`config.mk`:
```
export PLATFORM = asap7
export DESIGN_NAME = sprite_row_fetcher
export DESIGN_NICKNAME = d
export VERILOG_FILES = /design/src/rtl/sprite_row_fetcher.sv
export SDC_FILE = /design/constraint.sdc
export NUM_CORES = 1
export LEC_CHECK = 0
export BUFFER_PORTS_ARGS = -buffer_cell BUFx2_ASAP7_75t_R
export CORE_AREA = 1.2 1.2 29.2 29.4
export CORNER = WC
export CTS_CLUSTER_SIZE = 10
export DETAILED_ROUTE_END_ITERATION = 6
export DIE_AREA = 0 0 30.4 30.6
export PLACE_DENSITY = 0.74
export SYNTH_ARGS = -nofsm -noshare
export SYNTH_HDL_FRONTEND = slang
export SYNTH_SLANG_ARGS = --single-unit
export TNS_END_PERCENT = 30
```
`constraint.sdc`:
```
# times in ps, capacitances in fF
create_clock -name Clk -period 1100 [get_ports Clk]
set_input_delay 165 -clock Clk [delete_from_list [all_inputs] [get_ports Clk]]
set_output_delay 165 -clock Clk [all_outputs]
set_load 0.5 [all_outputs]
```
`src/rtl/sprite_row_fetcher.sv`:
```
// Fetches one 21-pixel row of a palette sprite ROM per video line and replays it per DrawX.
// Define SPRITE_FLIP_EN to honor the flip input (horizontal mirror); otherwise flip is ignored.
//
// state | meaning
// IDLE  | no fetch in progress; rom_addr held at 0
// FETCH | streaming base+col from the ROM into the line buffer, one pixel per cycle
module sprite_row_fetcher #(
  parameter int          SPR_W  = 21,
  parameter int          SPR_H  = 21,
  parameter int          ADDR_W = 9,
  parameter logic [23:0] TRANSP = 24'h800080
) (
  input  logic              Clk,
  input  logic              Reset_n,
  input  logic              line_start,
  input  logic [9:0]        next_y,
  input  logic [9:0]        sprite_x,
  input  logic [9:0]        sprite_y,
  input  logic              flip,
  output logic [ADDR_W-1:0] rom_addr,
  input  logic [23:0]       rom_color,
  input  logic [9:0]        DrawX,
  output logic              fetch_busy,
  output logic              pix_valid,
  output logic [23:0]       pix_color
);

  localparam int COL_W = $clog2(SPR_W);

  typedef enum logic {IDLE, FETCH} state_t;

  state_t            state_q, state_d;
  logic [ADDR_W-1:0] base_q, base_d;
  logic [COL_W-1:0]  col_q, col_d;
  logic              line_hit_q, line_hit_d;
  logic [9:0]        sprite_x_q, sprite_x_d;
  logic              pix_valid_q, pix_valid_d;
  logic [23:0]       pix_color_q, pix_color_d;

  logic [23:0]       buf_q    [0:SPR_W-1];
  logic              opaque_q [0:SPR_W-1];

  logic              wr_en;
  logic [COL_W-1:0]  wr_idx;
  logic [10:0]       row;
  logic              row_in;
  logic [10:0]       dx;
  logic              dx_in;
  logic [COL_W-1:0]  dx_idx;

`ifdef SPRITE_FLIP_EN
  logic flip_q, flip_d;
`else
  logic unused_flip;
  assign unused_flip = flip;
`endif

  // Row/column offsets are 11-bit signed so that off-screen or wrapped positions never alias into range
  assign row    = {1'b0, next_y} - {1'b0, sprite_y};
  assign row_in = !row[10] && (row < 11'(SPR_H));
  assign dx     = {1'b0, DrawX} - {1'b0, sprite_x_q};
  assign dx_in  = !dx[10] && (dx < 11'(SPR_W));
  assign dx_idx = dx_in ? dx[COL_W-1:0] : '0;

  always_comb begin
    state_d    = state_q;
    base_d     = base_q;
    col_d      = col_q;
    line_hit_d = line_hit_q;
    sprite_x_d = sprite_x_q;
    wr_en      = 1'b0;
`ifdef SPRITE_FLIP_EN
    flip_d     = flip_q;
    wr_idx     = flip_q ? (COL_W'(SPR_W - 1) - col_q) : col_q;
`else
    wr_idx     = col_q;
`endif

    if (line_start) begin
      // A new request always wins, even on the last fetch cycle, so a partial row is never marked valid
      sprite_x_d = sprite_x;
      line_hit_d = 1'b0;
      col_d      = '0;
      if (row_in) begin
        state_d = FETCH;
        base_d  = ADDR_W'(row) * ADDR_W'(SPR_W);
`ifdef SPRITE_FLIP_EN
        flip_d  = flip;
`endif
      end else begin
        state_d = IDLE;
      end
    end else if (state_q == FETCH) begin
      wr_en = 1'b1;
      col_d = col_q + COL_W'(1);
      if (col_q == COL_W'(SPR_W - 1)) begin
        line_hit_d = 1'b1;
        col_d      = '0;
        state_d    = IDLE;
      end
    end
  end

  always_comb begin
    pix_valid_d = line_hit_q && dx_in && opaque_q[dx_idx];
    pix_color_d = pix_valid_d ? buf_q[dx_idx] : 24'h0;
  end

  always_ff @(posedge Clk or negedge Reset_n) begin
    if (!Reset_n) begin
      state_q     <= IDLE;
      base_q      <= '0;
      col_q       <= '0;
      line_hit_q  <= 1'b0;
      sprite_x_q  <= '0;
      pix_valid_q <= 1'b0;
      pix_color_q <= '0;
`ifdef SPRITE_FLIP_EN
      flip_q      <= 1'b0;
`endif
    end else begin
      state_q     <= state_d;
      base_q      <= base_d;
      col_q       <= col_d;
      line_hit_q  <= line_hit_d;
      sprite_x_q  <= sprite_x_d;
      pix_valid_q <= pix_valid_d;
      pix_color_q <= pix_color_d;
`ifdef SPRITE_FLIP_EN
      flip_q      <= flip_d;
`endif
    end
  end

  // Buffer contents need no reset; they are masked by line_hit until a full row has landed
  always_ff @(posedge Clk) begin
    if (wr_en) begin
      buf_q[wr_idx]    <= rom_color;
      opaque_q[wr_idx] <= (rom_color != TRANSP);
    end
  end

  assign rom_addr   = (state_q == FETCH) ? (base_q + ADDR_W'(col_q)) : '0;
  assign fetch_busy = (state_q == FETCH);
  assign pix_valid  = pix_valid_q;
  assign pix_color  = pix_color_q;

endmodule
```
# Word-level counts from Yosys, hierarchy flattened
# Memory sizes are Yosys's and may differ from the RTL's.
# Cells that the tools add are included.
dict set report word_totals {
  input_bits 68
  regBits 51
  memories 2
  out_inout_bits 35
  mem_bits_rw 525
}
dict set report op_classes {
  add_sub_neg 4
  reduce_logical 10
  order_cmp 2
  eq_ne 2
  mul 1
  muxes 17
}
# name depth word_bits read_ports rd_ports_with_merged_regs wr line_no
set memory_table {}
lappend memory_table {buf_q 21 24 1 0 1 40} ;# logic [23:0] buf_q [0:SPR_W-1];
lappend memory_table {opaque_q 21 1 1 0 1 41} ;# logic opaque_q [0:SPR_W-1];
# op count
set ops {}
lappend ops {{$mux 24} 1}
lappend ops {{$ne 24x24->1 const B} 1}
lappend ops {{$lt 11x5->1 const B} 2}
lappend ops {{$sub 10x10->11} 2}
lappend ops {{$mux 5} 4}
lappend ops {{$mux 1} 11}
lappend ops {{$add 9x5->9} 1}
lappend ops {{$mul 9x5->9 const B} 1}
lappend ops {{$mux 9} 1}
lappend ops {{$add 5x1->5 const B} 1}
lappend ops {{$eq 5x5->1 const B} 1}
lappend ops {{$logic_and 1x1->1} 4}
lappend ops {{$reduce_and 2->1} 2}
lappend ops {{$reduce_bool 2->1} 2}
lappend ops {{$logic_not 1->1} 2}

# Longest topological paths before layout
# Gate-level depths: netlist (run 1).
# An unclocked memory read counts as a cell.
dict set report logic_depth {
  word_depth 7
  depth_mapped 21
  depth_no_buf 20
}

# Least setup slack after synthesis (run 1)
# Ideal clock, no wire load.
dict set report synth_timing {
  path_kind {input to register}
  start {input sprite_y[0]}
  end {register base_q[8]}
  setup_ps 34.2
  t_required_ps 1065.8
  setup_slack_ps 65.7
  t_arrival_ps 1000.0
  path_stages 21
  path_buffers 1
  path_cell_list {INVx1 NOR2x1 FAx1 MAJx2 MAJx2 XNOR2x2 XOR2x2 NAND2x1 OAI21x1 AO32x1 BUFx2 FAx1 FAx1 INVx1 FAx1 XOR2x2 XNOR2x2 XNOR2x2 XNOR2x2 XNOR2x2 OA21x2}
}
dict set report synth_between {
  elab_chain_len 4
  word_cells_on_any_way 6
  classes_between {add/sub: 1; mul: 1; order compare: 1; reduce/logical: 3}
}
# item line_no
set synth_lines {}
lappend synth_lines {{start, declared} 18} ;# input logic [9:0] sprite_y,
lappend synth_lines {{$sub 10x10->11 (*)} 59} ;# assign row = {1'b0, next_y} - {1'b0, sprite_y};
lappend synth_lines {{branches (longest 3 deep; another with $mul 9x5->9)} --}
lappend synth_lines {{end signal, assigned} 123} ;# base_q <= base_d;
lappend synth_lines {{end, declared} 33} ;# logic [ADDR_W-1:0] base_q, base_d;
# Mark *: on every way between the ends.
# A chain may end at the register's enable or synchronous reset.

# Worst setup path in the final report (run 1)
dict set report layout_timing {
  start {register sprite_x_q[1]}
  end {register pix_color_q[0], in the netlist pix_color[0]}
}
dict set report layout_between {
  elab_chain_len 7
  word_cells_on_any_way 10
  classes_between {add/sub: 1; order compare: 1; mux: 2; reduce/logical: 4; memory: 2}
}
# item line_no
set layout_lines {}
lappend layout_lines {{start, declared} 36} ;# logic [9:0] sprite_x_q, sprite_x_d;
lappend layout_lines {{start signal, assigned} 126} ;# sprite_x_q <= sprite_x_d;
lappend layout_lines {{$sub 10x10->11 (*)} 61} ;# assign dx = {1'b0, DrawX} - {1'b0, sprite_x_q};
lappend layout_lines {{$lt 11x5->1 / $logic_not 1->1 (equally long branches)} 62} ;# assign dx_in = !dx[10] && (dx < 11'(SPR_W));
lappend layout_lines {{$logic_and 1x1->1} 62}
lappend layout_lines {{$mux 5} 63} ;# assign dx_idx = dx_in ? dx[COL_W-1:0] : '0;
lappend layout_lines {{$mem_v2 21x1} --}
lappend layout_lines {{$logic_and 1x1->1} 105} ;# pix_valid_d = line_hit_q && dx_in && opaque_q[dx_idx];
lappend layout_lines {{$mux 24 (*)} 106} ;# pix_color_d = pix_valid_d ? buf_q[dx_idx] : 24'h0;
lappend layout_lines {{via pix_color_d[0]} 38} ;# logic [23:0] pix_color_q, pix_color_d;
lappend layout_lines {{end signal, assigned} 128} ;# pix_color_q <= pix_color_d;
lappend layout_lines {{end, declared} 38}
# The timed path passes the listed nets; every way through them passes the cells marked *.

==> results of run 1 <==
==> state kept, by name, indices dropped and copies added, names as in the netlist <==
register and count:
opaque_q 21, pix_valid 1, fetch_busy 1, buf_q 504, sprite_x_q 10, col_q 5, pix_color 24, base_q 9
line_hit_q 1
==> layer usage <==
| metal | up-vias | wire length, um | part of all wire (%) |
|---|---|---|---|
| M4 | 245 | 1060 | 11 |
| M2 | 16496 | 3560 | 36 |
| M3 | 1933 | 5020 | 51 |
| M1 | 10916 | - | - |
| M6 | 0 | 2 | 0.020 |
| M5 | 2 | 266 | 2.7 |
| M7 | - | 0 | 0 |
==> cell type report <==
class                      count  area, um^2
inverter                      89        3.91
fill                        3781         326
tie                           51        2.23
timing repair buffer         164        13.2
clock buffer                  93        23.1
sequential                   576         172
multi-input combinational   2273         227
tap                          258        7.52
clock inverter                 2       0.219
==> placed cells by master (no fill, tap or decap), types with 21 or more instances in the layout <==
cell type / instances
BUFx16f: 62
NOR2x1: 543
BUFx3: 23
TIEHIx1: 51
XOR2x2: 28
BUFx2: 148
XNOR2x2: 29
DFFASRHQNx1: 51
AND3x1: 84
OR2x2: 119
AO21x1: 654
OAI21x1: 112
AND2x2: 74
OA33x2: 21
NAND2x1: 109
OA31x2: 55
DFFHQNx1: 525
INVx1: 88
OA21x2: 191
AOI22x1: 41
AO32x1: 22
OA211x2: 48
OR3x1: 53
==> worst max-delay path: stages, from the launching register on <==
cell and delay [ps]:
DFFASRHQNx1 113, INVx1 44, FAx1 50, MAJx2 54, MAJx2 49, AO221x1 70
XNOR2x2 51, AND4x1 51, AND5x1 122, BUFx6f 76, BUFx3 88, NAND2x1 26
OA31x2 46, OA33x2 60, AOI22x1 26
==> logic make-up (layout without fill, tap and decap cells) <==
group                    count (synthesis)  after routing
AO/OA/AOI/OAI                         1193           1193
XOR/XNOR                                57             57
adder cells (fa/ha/maj)                 24             24
buffers and inverters                  402            348
flip-flops                             576            576
other                                    1             51
AND/OR/NAND/NOR                        999            999
==> where the power goes <==
group | internal [mW] | switching [mW]
clock network | 0.337 | 0.194
registers | 0.503 | 0.0140
logic | 0.134 | 0.136
==> worst min path at each step <==
stage / startpoint / to / slack [ps] / depth (start not counted)
floorplan: line_hit_q / line_hit_q / 90 / 1
global placement: opaque_q[12] / opaque_q[12] / 97 / 3
detailed placement: buf_q[9][22] / buf_q[9][22] / 97 / 2
CTS: Reset_n / base_q[0] / 45 / 1
global route: Reset_n / col_q[3] / 46 / 1
finish: Reset_n / base_q[8] / 46 / 1
==> stage by stage <==
| stage | hold slack, ps | area (um^2) | std cells | util, % |
|---|---|---|---|---|
| finish | 46.5 | 450 | 3506 | 57.9 |
| global route | 46.2 | 450 | 3506 | 57.9 |
| CTS | 45.2 | 450 | 3506 | 57.9 |
| detailed placement | 96.8 | 427 | 3411 | 54.9 |
| global placement | 96.9 | 427 | 3411 | 54.9 |
| floorplan | 90.2 | 430 | 3302 | - |
==> metrics.md, run 1 <==
| Metric | Value |
|---|---|
| Outcome | `finished clean` |
| Compound-Gate Fraction of Synth Area | `29.6%` |
| HPWL after detailed placement | `5.90 mm` |
| Crit share post-route | `90.8%` |
| Reg-to-reg slack, setup | `101 ps` |
| Count leader, synth | `AO21x1` |
| Clock transition at the registers of the reported paths | `16 ps` |
| Post_cts resized | `0` |
| RSZ-0062 raised after global routing | `no` |
| Max-cap viol count | `0` |
| Via count | `29,592` |
| Area leader, netlist | `DFFHQNx1` |
| Top post-synthesis cells by count | `AO21x1, NOR2x1, DFFHQNx1` |
| RR Endpoint | `pix_color[0]` |
| XOR/XNOR Fraction of Synth Area | `2.14%` |
| PwrDens | `2940 nW/um^2` |
| CTS Root Buffer Type | `BUFx8` |
| Post-synth cell types | `42` |
| Layout cell share with drive strength beyond 1 | `26.4%` |
| Simple-gate share of the synthesized area | `20.5%` |
| Crit path capture type | `register` |
| Clk_skew | `12.9 ps` |
| Max-slew violations | `0` |
| Setup Crit Path Kind | `register to register` |
| Worst skew pair latency | `136 ps` |
| TritonCTS clock tree | `built` |
| Worst EP required | `1188 ps` |
| CTS buffer count | `67` |
| Initial Util | `55.1%` |
| Period minus WS final | `999 ps` |
| Pin count of the biggest net entering global routing | `79` |
| # setup viols final | `0` |
| Setup TNS | `0 ps` |
| Max Fclk | `1000 MHz` |
| Synth Instances | `3,252` |
| Synthesized cell area | `428 um^2` |
| GR Layer Usage M2 | `28.7%` |
| H-tree levels | `3` |
| Routed WL per cell | `2.82 um` |
| Global route overflow | `0` |
| Drt first-iter violations | `599` |
| Register-to-Register Path Depth | `14` |
| Post-synthesis adder-cell area fraction | `0.924%` |
| Critical Path Source Type | `register` |
| Max Root-Sink Buffers | `3` |
| Sink Count | `576` |
| Async SR Flop Fraction | `8.85%` |
| Area contributors post-synth | `DFFHQNx1, AO21x1, NOR2x1` |
| Final Hold Fails | `0` |
| First-pass GRT wire length | `14.9 mm` |
| CTS Hold Bufs | `0` |
| Antenna Cells | `0` |
| Final WS setup | `101 ps` |
| Leak | `5670 nW` |
| HP Class | `input pin to async pin` |
| PortBufs | `101` |
| Prevailing post-synth register cell | `DFFHQNx1` |
| Postcts setup bufs | `0` |
| Number of synthesized register bits | `576` |
| Worst r2r src | `sprite_x_q[1]` |
| Sequential fraction of the synthesis area | `40.3%` |
| Synth warn | `1` |
| Number of global-route vias before repair | `26,699` |
| Die height | `30.6 um` |
| Nets | `3,301` |
| CP endpoint | `pix_color[0]` |
| Die area | `930 um^2` |
| FP Rows | `103` |
| Total GRT Usage | `12.5%` |
| Post-Place Worst Slack | `28.2 ps` |
| Critical Path AT | `1087 ps` |
| Worst relative slew slack | `14.8%` |
| Layout area overhead | `5.23%` |
| Final Wtd Congestion | `0.568` |
| Final wirelength | `9.90 mm` |
| Post-DRT Antenna Nets | `0` |
| Die X-Extent | `30.4 um` |
| M3 Use GR | `27.2%` |
| Tightest Pin Transition | `273 ps` |
| I/O pin cnt | `103` |
| Peak VDD IR | `0.00145 V` |
| Avg Inst Size Synth | `0.131 um^2` |
| Pre-antenna DRT Iters | `4` |
| Design Power | `1.32 mW` |
| Worst-path fanout max | `28` |
| Core ar. | `776 um^2` |
| Vias/cell | `8.44` |
| GRT Max-Usage Layer | `M2` |
| Top-area cell type share of the netlist area | `35.8%` |
| Origin of the worst setup path | `sprite_x_q[1]` |
| Largest family of logic cells by synthesized area | `compound AO/OA/AOI/OAI gates` |
| M4 Usage GRT | `2.19%` |
| Post-route DRC | `0` |
No activity file was read; power rests on OpenSTA's default activity.
==> run 2, diff against run 1 <==
- REMOVE_ABC_BUFFERS: unset -> 1
==> run 2 against run 1 <==
Compared with the run above: sequential share of layout area decreased by 0.071 points; final cell count increased by 0.14%; hold slack improved by 2.4 ps; non-clock buffer count increased by 4.
==> metrics.md, run 2 (same netlist as run 1, synthesis figures left out) <==
| Metric | Value |
|---|---|
| Period minus WS final | `1007 ps (was 999 ps)` |
| Die X-Extent | `30.4 um (unchanged)` |
| TritonCTS clock tree | `built (unchanged)` |
| FP Rows | `103 (unchanged)` |
| RSZ-0062 raised after global routing | `no (unchanged)` |
| Number of global-route vias before repair | `26,619 (was 26,699)` |
| Drt first-iter violations | `601 (was 599)` |
| Final Wtd Congestion | `0.559 (was 0.568)` |
| Tightest Pin Transition | `277 ps (was 273 ps)` |
| Worst EP required | `1192 ps (was 1188 ps)` |
| CP max-delay cell | `AND5x1 (unchanged)` |
| Outcome | `finished clean (unchanged)` |
| Clock transition at the registers of the reported paths | `16 ps (about the same)` |
| Via count | `28,975 (was 29,592)` |
| Design Power | `1.32 mW (about the same)` |
| Reg with most FFs | `buf_q (unchanged)` |
| Leak | `5680 nW (was 5670 nW)` |
| Crit path cell chain | `INVx1, FAx1, MAJx2, MAJx2, AO221x1, XNOR2x2, AND4x1, AND5x1, BUFx6f, BUFx5, NAND2x1, OA31x2, OA33x2, AOI22x1 (was INVx1, FAx1, MAJx2, MAJx2, AO221x1, XNOR2x2, AND4x1, AND5x1, BUFx6f, BUFx3, NAND2x1, OA31x2, OA33x2, AOI22x1)` |
| Layout area overhead | `5.42% (was 5.23%)` |
| Commonest non-fill, non-tap cell in the layout | `AO21x1 (unchanged)` |
| Crit share post-route | `91.6% (was 90.8%)` |
| Max Fclk | `993 MHz (was 1000 MHz)` |
| Final wirelength | `9.42 mm (was 9.90 mm)` |
| Routed WL per cell | `2.68 um (was 2.82 um)` |
| Crit path capture type | `register (unchanged)` |
| Sink Count | `576 (unchanged)` |
| HPWL after detailed placement | `5.70 mm (was 5.90 mm)` |
| Postcts setup bufs | `0 (unchanged)` |
| Max FFs per register | `504 (unchanged)` |
| Post_cts resized | `0 (unchanged)` |
| I/O pin cnt | `103 (unchanged)` |
| WP buf/inv | `3 (unchanged)` |
| Critical Path Source Type | `register (unchanged)` |
| Vias/cell | `8.25 (was 8.44)` |
| Max-cap viol count | `0 (unchanged)` |
| PortBufs | `101 (unchanged)` |
| Non-Filler Instances | `3,511 (was 3,506)` |
| Initial Util | `55.1% (unchanged)` |
| Post-DRT Antenna Nets | `0 (unchanged)` |
| First-pass GRT wire length | `14.4 mm (was 14.9 mm)` |
| Peak VDD IR | `0.00150 V (was 0.00145 V)` |
| Delay-heaviest family, CP | `buffers and inverters (unchanged)` |
| Pin count of the biggest net entering global routing | `66 (was 79)` |
| Worst-path fanout max | `41 (was 28)` |
| Die height | `30.6 um (unchanged)` |
| Core ar. | `776 um^2 (unchanged)` |
| Dpl cells | `3,415 (was 3,411)` |
| CTS Hold Bufs | `0 (unchanged)` |
| Setup Crit Path Kind | `register to register (unchanged)` |
| Pre-antenna DRT Iters | `4 (unchanged)` |
| Worst relative slew slack | `13.5% (was 14.8%)` |
| CTS buffer count | `67 (unchanged)` |
| Critical Path AT | `1099 ps (was 1087 ps)` |
| Max Root-Sink Buffers | `3 (unchanged)` |
| Post-Place Worst Slack | `29.2 ps (was 28.2 ps)` |
| Global route overflow | `0 (unchanged)` |
| Die area | `930 um^2 (unchanged)` |
| Clk_skew | `13.6 ps (was 12.9 ps)` |
| PwrDens | `2930 nW/um^2 (was 2940 nW/um^2)` |
| Nets | `3,305 (was 3,301)` |
| CTS Root Buffer Type | `BUFx8 (unchanged)` |
| Layout cell share with drive strength beyond 1 | `26.5% (was 26.4%)` |
| HP Class | `input pin to async pin (unchanged)` |
| Worst skew pair latency | `139 ps (was 136 ps)` |
| CP peak stage delay | `122 ps (about the same)` |
| Total GRT Usage | `12.0% (was 12.5%)` |
| H-tree levels | `3 (unchanged)` |
| Antenna Cells | `0 (unchanged)` |
| CP most frequent cell | `MAJx2 (unchanged)` |
| Hold Slack | `48.8 ps (was 46.5 ps)` |
| Max-slew violations | `0 (unchanged)` |
| Setup TNS | `0 ps (unchanged)` |
| Final WS setup | `92.9 ps (was 101 ps)` |
| Final Hold Fails | `0 (unchanged)` |
| Post-route DRC | `0 (unchanged)` |
| Most frequent cells in the layout | `AO21x1, NOR2x1, DFFHQNx1 (unchanged)` |
| # setup viols final | `0 (unchanged)` |
[run 2: through the flow]
step	instance area (um^2)	util, %
6_report	451	58.1
5_1_grt	451	58.1
4_1_cts	451	58.1
3_5_place_dp	427	55.0
3_3_place_gp	427	55.0
2_1_floorplan	406	-
[run 2: final timing paths]
path	from	end	slack, ps	cells past startpoint
max in group asynchronous	Reset_n	pix_color[11]	865	2
max	sprite_x_q[1]	pix_color[12]	93	14
min	Reset_n	col_q[1]	49	1
min in group Clk	sprite_x[8]	sprite_x_q[8]	57	2
max reg2reg	sprite_x_q[1]	pix_color[12]	93	14
min reg2reg	buf_q[9][7]	buf_q[9][7]	98	2
[run 2: cell type report]
type | count | area, um^2
Clock buffer | 90 | 22.4
Clock inverter | 6 | 1.27
Fill cell | 3789 | 326
Inverter | 89 | 3.91
Multi-Input combinational cell | 2273 | 227
Sequential cell | 576 | 172
Tap cell | 258 | 7.52
Tie cell | 51 | 2.23
Timing Repair Buffer | 168 | 13.6
[run 2: report_power, final]
| part | total [mW] | internal, mW | switching (mW) |
|---|---|---|---|
| logic | 0.272 | 0.135 | 0.134 |
| clock network | 0.532 | 0.331 | 0.200 |
| registers | 0.519 | 0.503 | 0.0140 |
| total | 1.32 | 0.968 | 0.348 |
[run 2: worst register-to-register path, stage delays in order, from the launching register on]
cell and delay [ps]:
DFFASRHQNx1 112, INVx1 47, FAx1 51, MAJx2 54, MAJx2 50, AO221x1 69
XNOR2x2 51, AND4x1 52, AND5x1 122, BUFx6f 81, BUFx5 102, NAND2x1 43
OA31x2 44, OA33x2 59, AOI22x1 22
[run 2: metal layers]
metal / wire (um) / GRT usage [%]
M2: 3460 / 27.9
M3: 4770 / 25.8
M4: 970 / 2.18
M5: 215 / 2.02
M6: 0 / 0
M7: 0 / 0
==> run 3, diff against run 2 <==
- ABC_AREA: unset -> 1
- BUFFER_PORTS_ARGS: -buffer_cell BUFx2_ASAP7_75t_R -> -buffer_cell BUFx3_ASAP7_75t_R
- CORE_AREA: 1.2 1.2 29.2 29.4 -> 1.2 1.2 30.1 30.3
- DIE_AREA: 0 0 30.4 30.6 -> 0 0 31.3 31.5
- PLACE_DENSITY: 0.74 -> 0.73
- RECOVER_POWER: unset -> 100
==> run 3 against run 2 <==
Compared with the run above: the run now ends with slew limit unresolved; total power down 7.3%; clock skew shrank 0.12 ps; utilization is 0.17 points higher; wire length grew 1.6%; flip-flop and latch count unchanged; clock power hardly changed; first-iteration DRC count shrank 14%; final area up 7.6%; fmax is 1.9% higher; synthesized cell count increased by 18%; critical path type unchanged.
==> metrics.md, run 3 <==
| Metric | Value |
|---|---|
| Clock power frac | `43.4% (was 40.2%)` |
| Hold Crit Start | `sprite_x[6]` |
| Sequential fraction of the synthesis area | `38.0% (was 40.3%)` |
| Vias/cell | `7.30 (was 8.25)` |
| Layout cell share with drive strength beyond 1 | `12.5% (was 26.5%)` |
| # setup viols final | `0 (unchanged)` |
| Area contributors post-synth | `DFFHQNx1, NOR2x1, AO21x1 (was DFFHQNx1, AO21x1, NOR2x1)` |
| Simple-gate share of the synthesized area | `24.0% (was 20.5%)` |
| HP Class | `input pin to register (was input pin to async pin)` |
| Hold Path End | `sprite_x_q[6]` |
| Post-DRT Antenna Nets | `0 (unchanged)` |
| Post-synth cell types | `37 (was 42)` |
| CTS Root Buffer Type | `BUFx8 (unchanged)` |
| Nets | `3,993 (was 3,305)` |
| Int Power | `0.914 mW (was 0.968 mW)` |
| Post-Place Worst Slack | `129 ps (was 29.2 ps)` |
| Register-to-Register Path Depth | `18 (was 14)` |
| Crit path cell chain | `INVx1, FAx1, BUFx2, XOR2x2, OAI21x1, INVx1, OAI21x1, NOR2x1, NOR3x1, NAND3x1, NOR2x1, INVx6, BUFx5, OAI21x1, NOR2x1, NOR2x1, OAI21x1, AOI21x1 (was INVx1, FAx1, MAJx2, MAJx2, AO221x1, XNOR2x2, AND4x1, AND5x1, BUFx6f, BUFx5, NAND2x1, OA31x2, OA33x2, AOI22x1)` |
| Reg power frac | `41.8% (was 39.2%)` |
| CP max-delay cell | `DFFASRHQNx1 (was AND5x1)` |
| Post-route DRC | `0 (unchanged)` |
| Most frequent cells in the layout | `NOR2x1, INVx1, DFFHQNx1 (was AO21x1, NOR2x1, DFFHQNx1)` |
| H-tree levels | `3 (unchanged)` |
| Worst hold path depth | `2` |
| M4 Usage GRT | `1.83% (was 2.18%)` |
| Post-synthesis adder-cell area fraction | `0.524% (was 0.924%)` |
| Max-cap viol count | `0 (unchanged)` |
| Area leader, netlist | `DFFHQNx1 (unchanged)` |
| Worst relative slew slack | `-69.3% (was 13.5%)` |
| PortBufs | `101 (unchanged)` |
| Sink Count | `576 (unchanged)` |
| Core ar. | `833 um^2 (was 776 um^2)` |
| Peak VDD IR | `0.00106 V (was 0.00150 V)` |
| M3 Use GR | `24.8% (was 25.8%)` |
| Outcome | `complete, but fails checks (was finished clean)` |
| Routed WL per cell | `2.27 um (was 2.68 um)` |
| Post_cts resized | `0 (unchanged)` |
| Util after Layout | `58.2% (was 58.1%)` |
| HPWL after detailed placement | `5.81 mm (was 5.70 mm)` |
| Count leader, synth | `NOR2x1 (was AO21x1)` |
| CTS Hold Bufs | `0 (unchanged)` |
| GRT Max-Usage Layer | `M2 (unchanged)` |
| Setup TNS | `0 ps (unchanged)` |
| Compound-Gate Fraction of Synth Area | `25.9% (was 29.6%)` |
| Final Wtd Congestion | `0.558 (was 0.559)` |
| Comb power frac | `14.8% (was 20.6%)` |
| Top-area cell type share of the netlist area | `33.8% (was 35.8%)` |
| Critical Path AT | `1106 ps (was 1099 ps)` |
| Net load switching power | `0.305 mW (was 0.348 mW)` |
| GR Layer Usage M2 | `27.8% (was 27.9%)` |
| Async SR Flop Fraction | `8.85% (unchanged)` |
| RR Endpoint | `pix_color[21] (was pix_color[12])` |
| Die area | `986 um^2 (was 930 um^2)` |
| Max FFs per register | `504 (unchanged)` |
| Setup Crit Path Kind | `register to register (unchanged)` |
| Reg with most FFs | `buf_q (unchanged)` |
| Antenna Cells | `0 (unchanged)` |
| CP peak stage delay | `121 ps (was 122 ps)` |
| RSZ-0062 raised after global routing | `no (unchanged)` |
| Crit path capture type | `register (unchanged)` |
| Critical Path Source Type | `register (unchanged)` |
| Leak | `6530 nW (was 5680 nW)` |
| Largest family of logic cells by synthesized area | `compound AO/OA/AOI/OAI gates (unchanged)` |
| Switching Fraction | `24.9% (was 26.3%)` |
| Reg-to-reg slack, setup | `112 ps (was 93 ps)` |
| Die height | `31.5 um (was 30.6 um)` |
| Tightest Pin Transition | `542 ps (was 277 ps)` |
| Final wirelength | `9.56 mm (was 9.42 mm)` |
| Pre-antenna DRT Iters | `4 (unchanged)` |
| Number of synthesized register bits | `576 (unchanged)` |
| Synthesized cell area | `453 um^2 (was 428 um^2)` |
| XOR/XNOR Fraction of Synth Area | `1.59% (was 2.14%)` |
| Number of global-route vias before repair | `27,489 (was 26,619)` |
| First-pass GRT wire length | `14.7 mm (was 14.4 mm)` |
| Max Root-Sink Buffers | `3 (unchanged)` |
| Max-slew violations | `570 (was 0)` |
| Worst EP required | `1218 ps (was 1192 ps)` |
| CTS buffer count | `67 (unchanged)` |
| I/O pin cnt | `103 (unchanged)` |
| TritonCTS clock tree | `built (unchanged)` |
| Layout area overhead | `7.03% (was 5.42%)` |
| Synth warn | `1 (unchanged)` |
| Die X-Extent | `31.3 um (was 30.4 um)` |
| Final WS setup | `112 ps (was 92.9 ps)` |
| Worst r2r src | `sprite_x_q[1] (unchanged)` |
| Postcts setup bufs | `0 (unchanged)` |
| Clock transition at the registers of the reported paths | `17 ps (was 16 ps)` |
| Total GRT Usage | `11.7% (was 12.0%)` |
| Synth Instances | `3,833 (was 3,252)` |
| Drt first-iter violations | `517 (was 601)` |
| Global route overflow | `0 (unchanged)` |
| Pin count of the biggest net entering global routing | `57 (was 66)` |
| Commonest non-fill, non-tap cell in the layout | `NOR2x1 (was AO21x1)` |
| Worst-path fanout max | `23 (was 41)` |
| Worst skew pair latency | `139 ps (about the same)` |
| Period minus WS final | `988 ps (was 1007 ps)` |
| Avg Inst Size Synth | `0.118 um^2 (was 0.131 um^2)` |
| Initial Util | `54.4% (was 55.1%)` |
| Final Hold Fails | `0 (unchanged)` |
| PwrDens | `2530 nW/um^2 (was 2930 nW/um^2)` |
| Via count | `30,695 (was 28,975)` |
| Max Fclk | `1010 MHz (was 993 MHz)` |
| Top post-synthesis cells by count | `NOR2x1, INVx1, DFFHQNx1 (was AO21x1, NOR2x1, DFFHQNx1)` |
| Crit share post-route | `89.8% (was 91.6%)` |
| FP Rows | `107 (was 103)` |
| Prevailing post-synth register cell | `DFFHQNx1 (unchanged)` |
| Failing checks | `slew limit` |
| Clk_skew | `13.5 ps (was 13.6 ps)` |
[run 3: cell types whose count changed in the layout (fill, tap and decap cells not counted), sizes merged, moves of 55 or more]
cell	change
AND2	-55
OA31	-55
OAI21	+244
NAND2	+284
NOR2	+216
AO21	-148
OR2	-117
AOI21	+152
AND3	-65
INV	+490
OA21	-84
[run 3: power by group through the flow]
stage	Sequential (mW)	Combinational [mW]	Clock, mW
after floorplan	0.523	0.169	0
after global placement	0.523	0.181	0
after detailed placement	0.524	0.182	0
after CTS	0.512	0.182	0.535
after global routing	0.512	0.191	0.552
final	0.512	0.181	0.532
[run 3: worst max-delay path by stage]
stage                       start             to  slack [ps]  cells past startpoint
floorplan                DrawX[0]   pix_color[0]       -1871                     10
global placement        next_y[0]      base_q[8]         132                     21
detailed placement      next_y[0]      base_q[8]         129                     21
CTS                 sprite_x_q[1]   pix_color[9]         179                     18
global route        sprite_x_q[1]   pix_color[8]          67                     18
finish              sprite_x_q[1]  pix_color[21]         112                     18
[run 3: cell type report]
class | instances | area, um^2
flip-flops and latches | 576 | 172
multi-input cells | 2424 | 235
fillers | 4667 | 348
clock inverters | 2 | 0.219
tie cells | 51 | 2.23
well taps | 268 | 7.81
inverters | 581 | 25.6
repair buffers | 213 | 18.4
clock buffers | 91 | 22.9
[run 3: logic make-up (layout without fill, tap and decap cells)]
kind of cell	Yosys count	in the layout
compound gates	1144	1144
xor+xnor	45	45
fa+ha+maj	12	12
buf+inv	832	887
flops	576	576
other cells	1	51
simple gates	1223	1223
[run 3: critical path: cells and delay by family, from the launching register on]
| family | cells | cell delay (ps) |
|---|---|---|
| AND/OR/NAND/NOR | 6 | 290 |
| flip-flops | 1 | 121 |
| XOR/XNOR | 1 | 55 |
| AO/OA/AOI/OAI | 5 | 126 |
| adder cells (fa/ha/maj) | 1 | 45 |
| buffers and inverters | 5 | 309 |
[run 3: metal layers]
| metal | vias up | wire length, um |
|---|---|---|
| M5 | 0 | 279 |
| M3 | 1492 | 4780 |
| M4 | 228 | 970 |
| M6 | 0 | 0 |
| M2 | 16981 | 3530 |
| M7 | - | 0 |
| M1 | 11994 | - |
[run 3: per-stage QoR]
stage | instance area [um^2] | total power [mW] | hold slack, ps | cells
2_1_floorplan | 436 | 0.692 | 82.7 | 3632
3_3_place_gp | 463 | 0.704 | 89.3 | 4113
3_5_place_dp | 463 | 0.705 | 94.2 | 4113
4_1_cts | 486 | 1.23 | 46.3 | 4206
5_1_grt | 485 | 1.26 | 44.7 | 4206
6_report | 485 | 1.23 | 53.7 | 4206
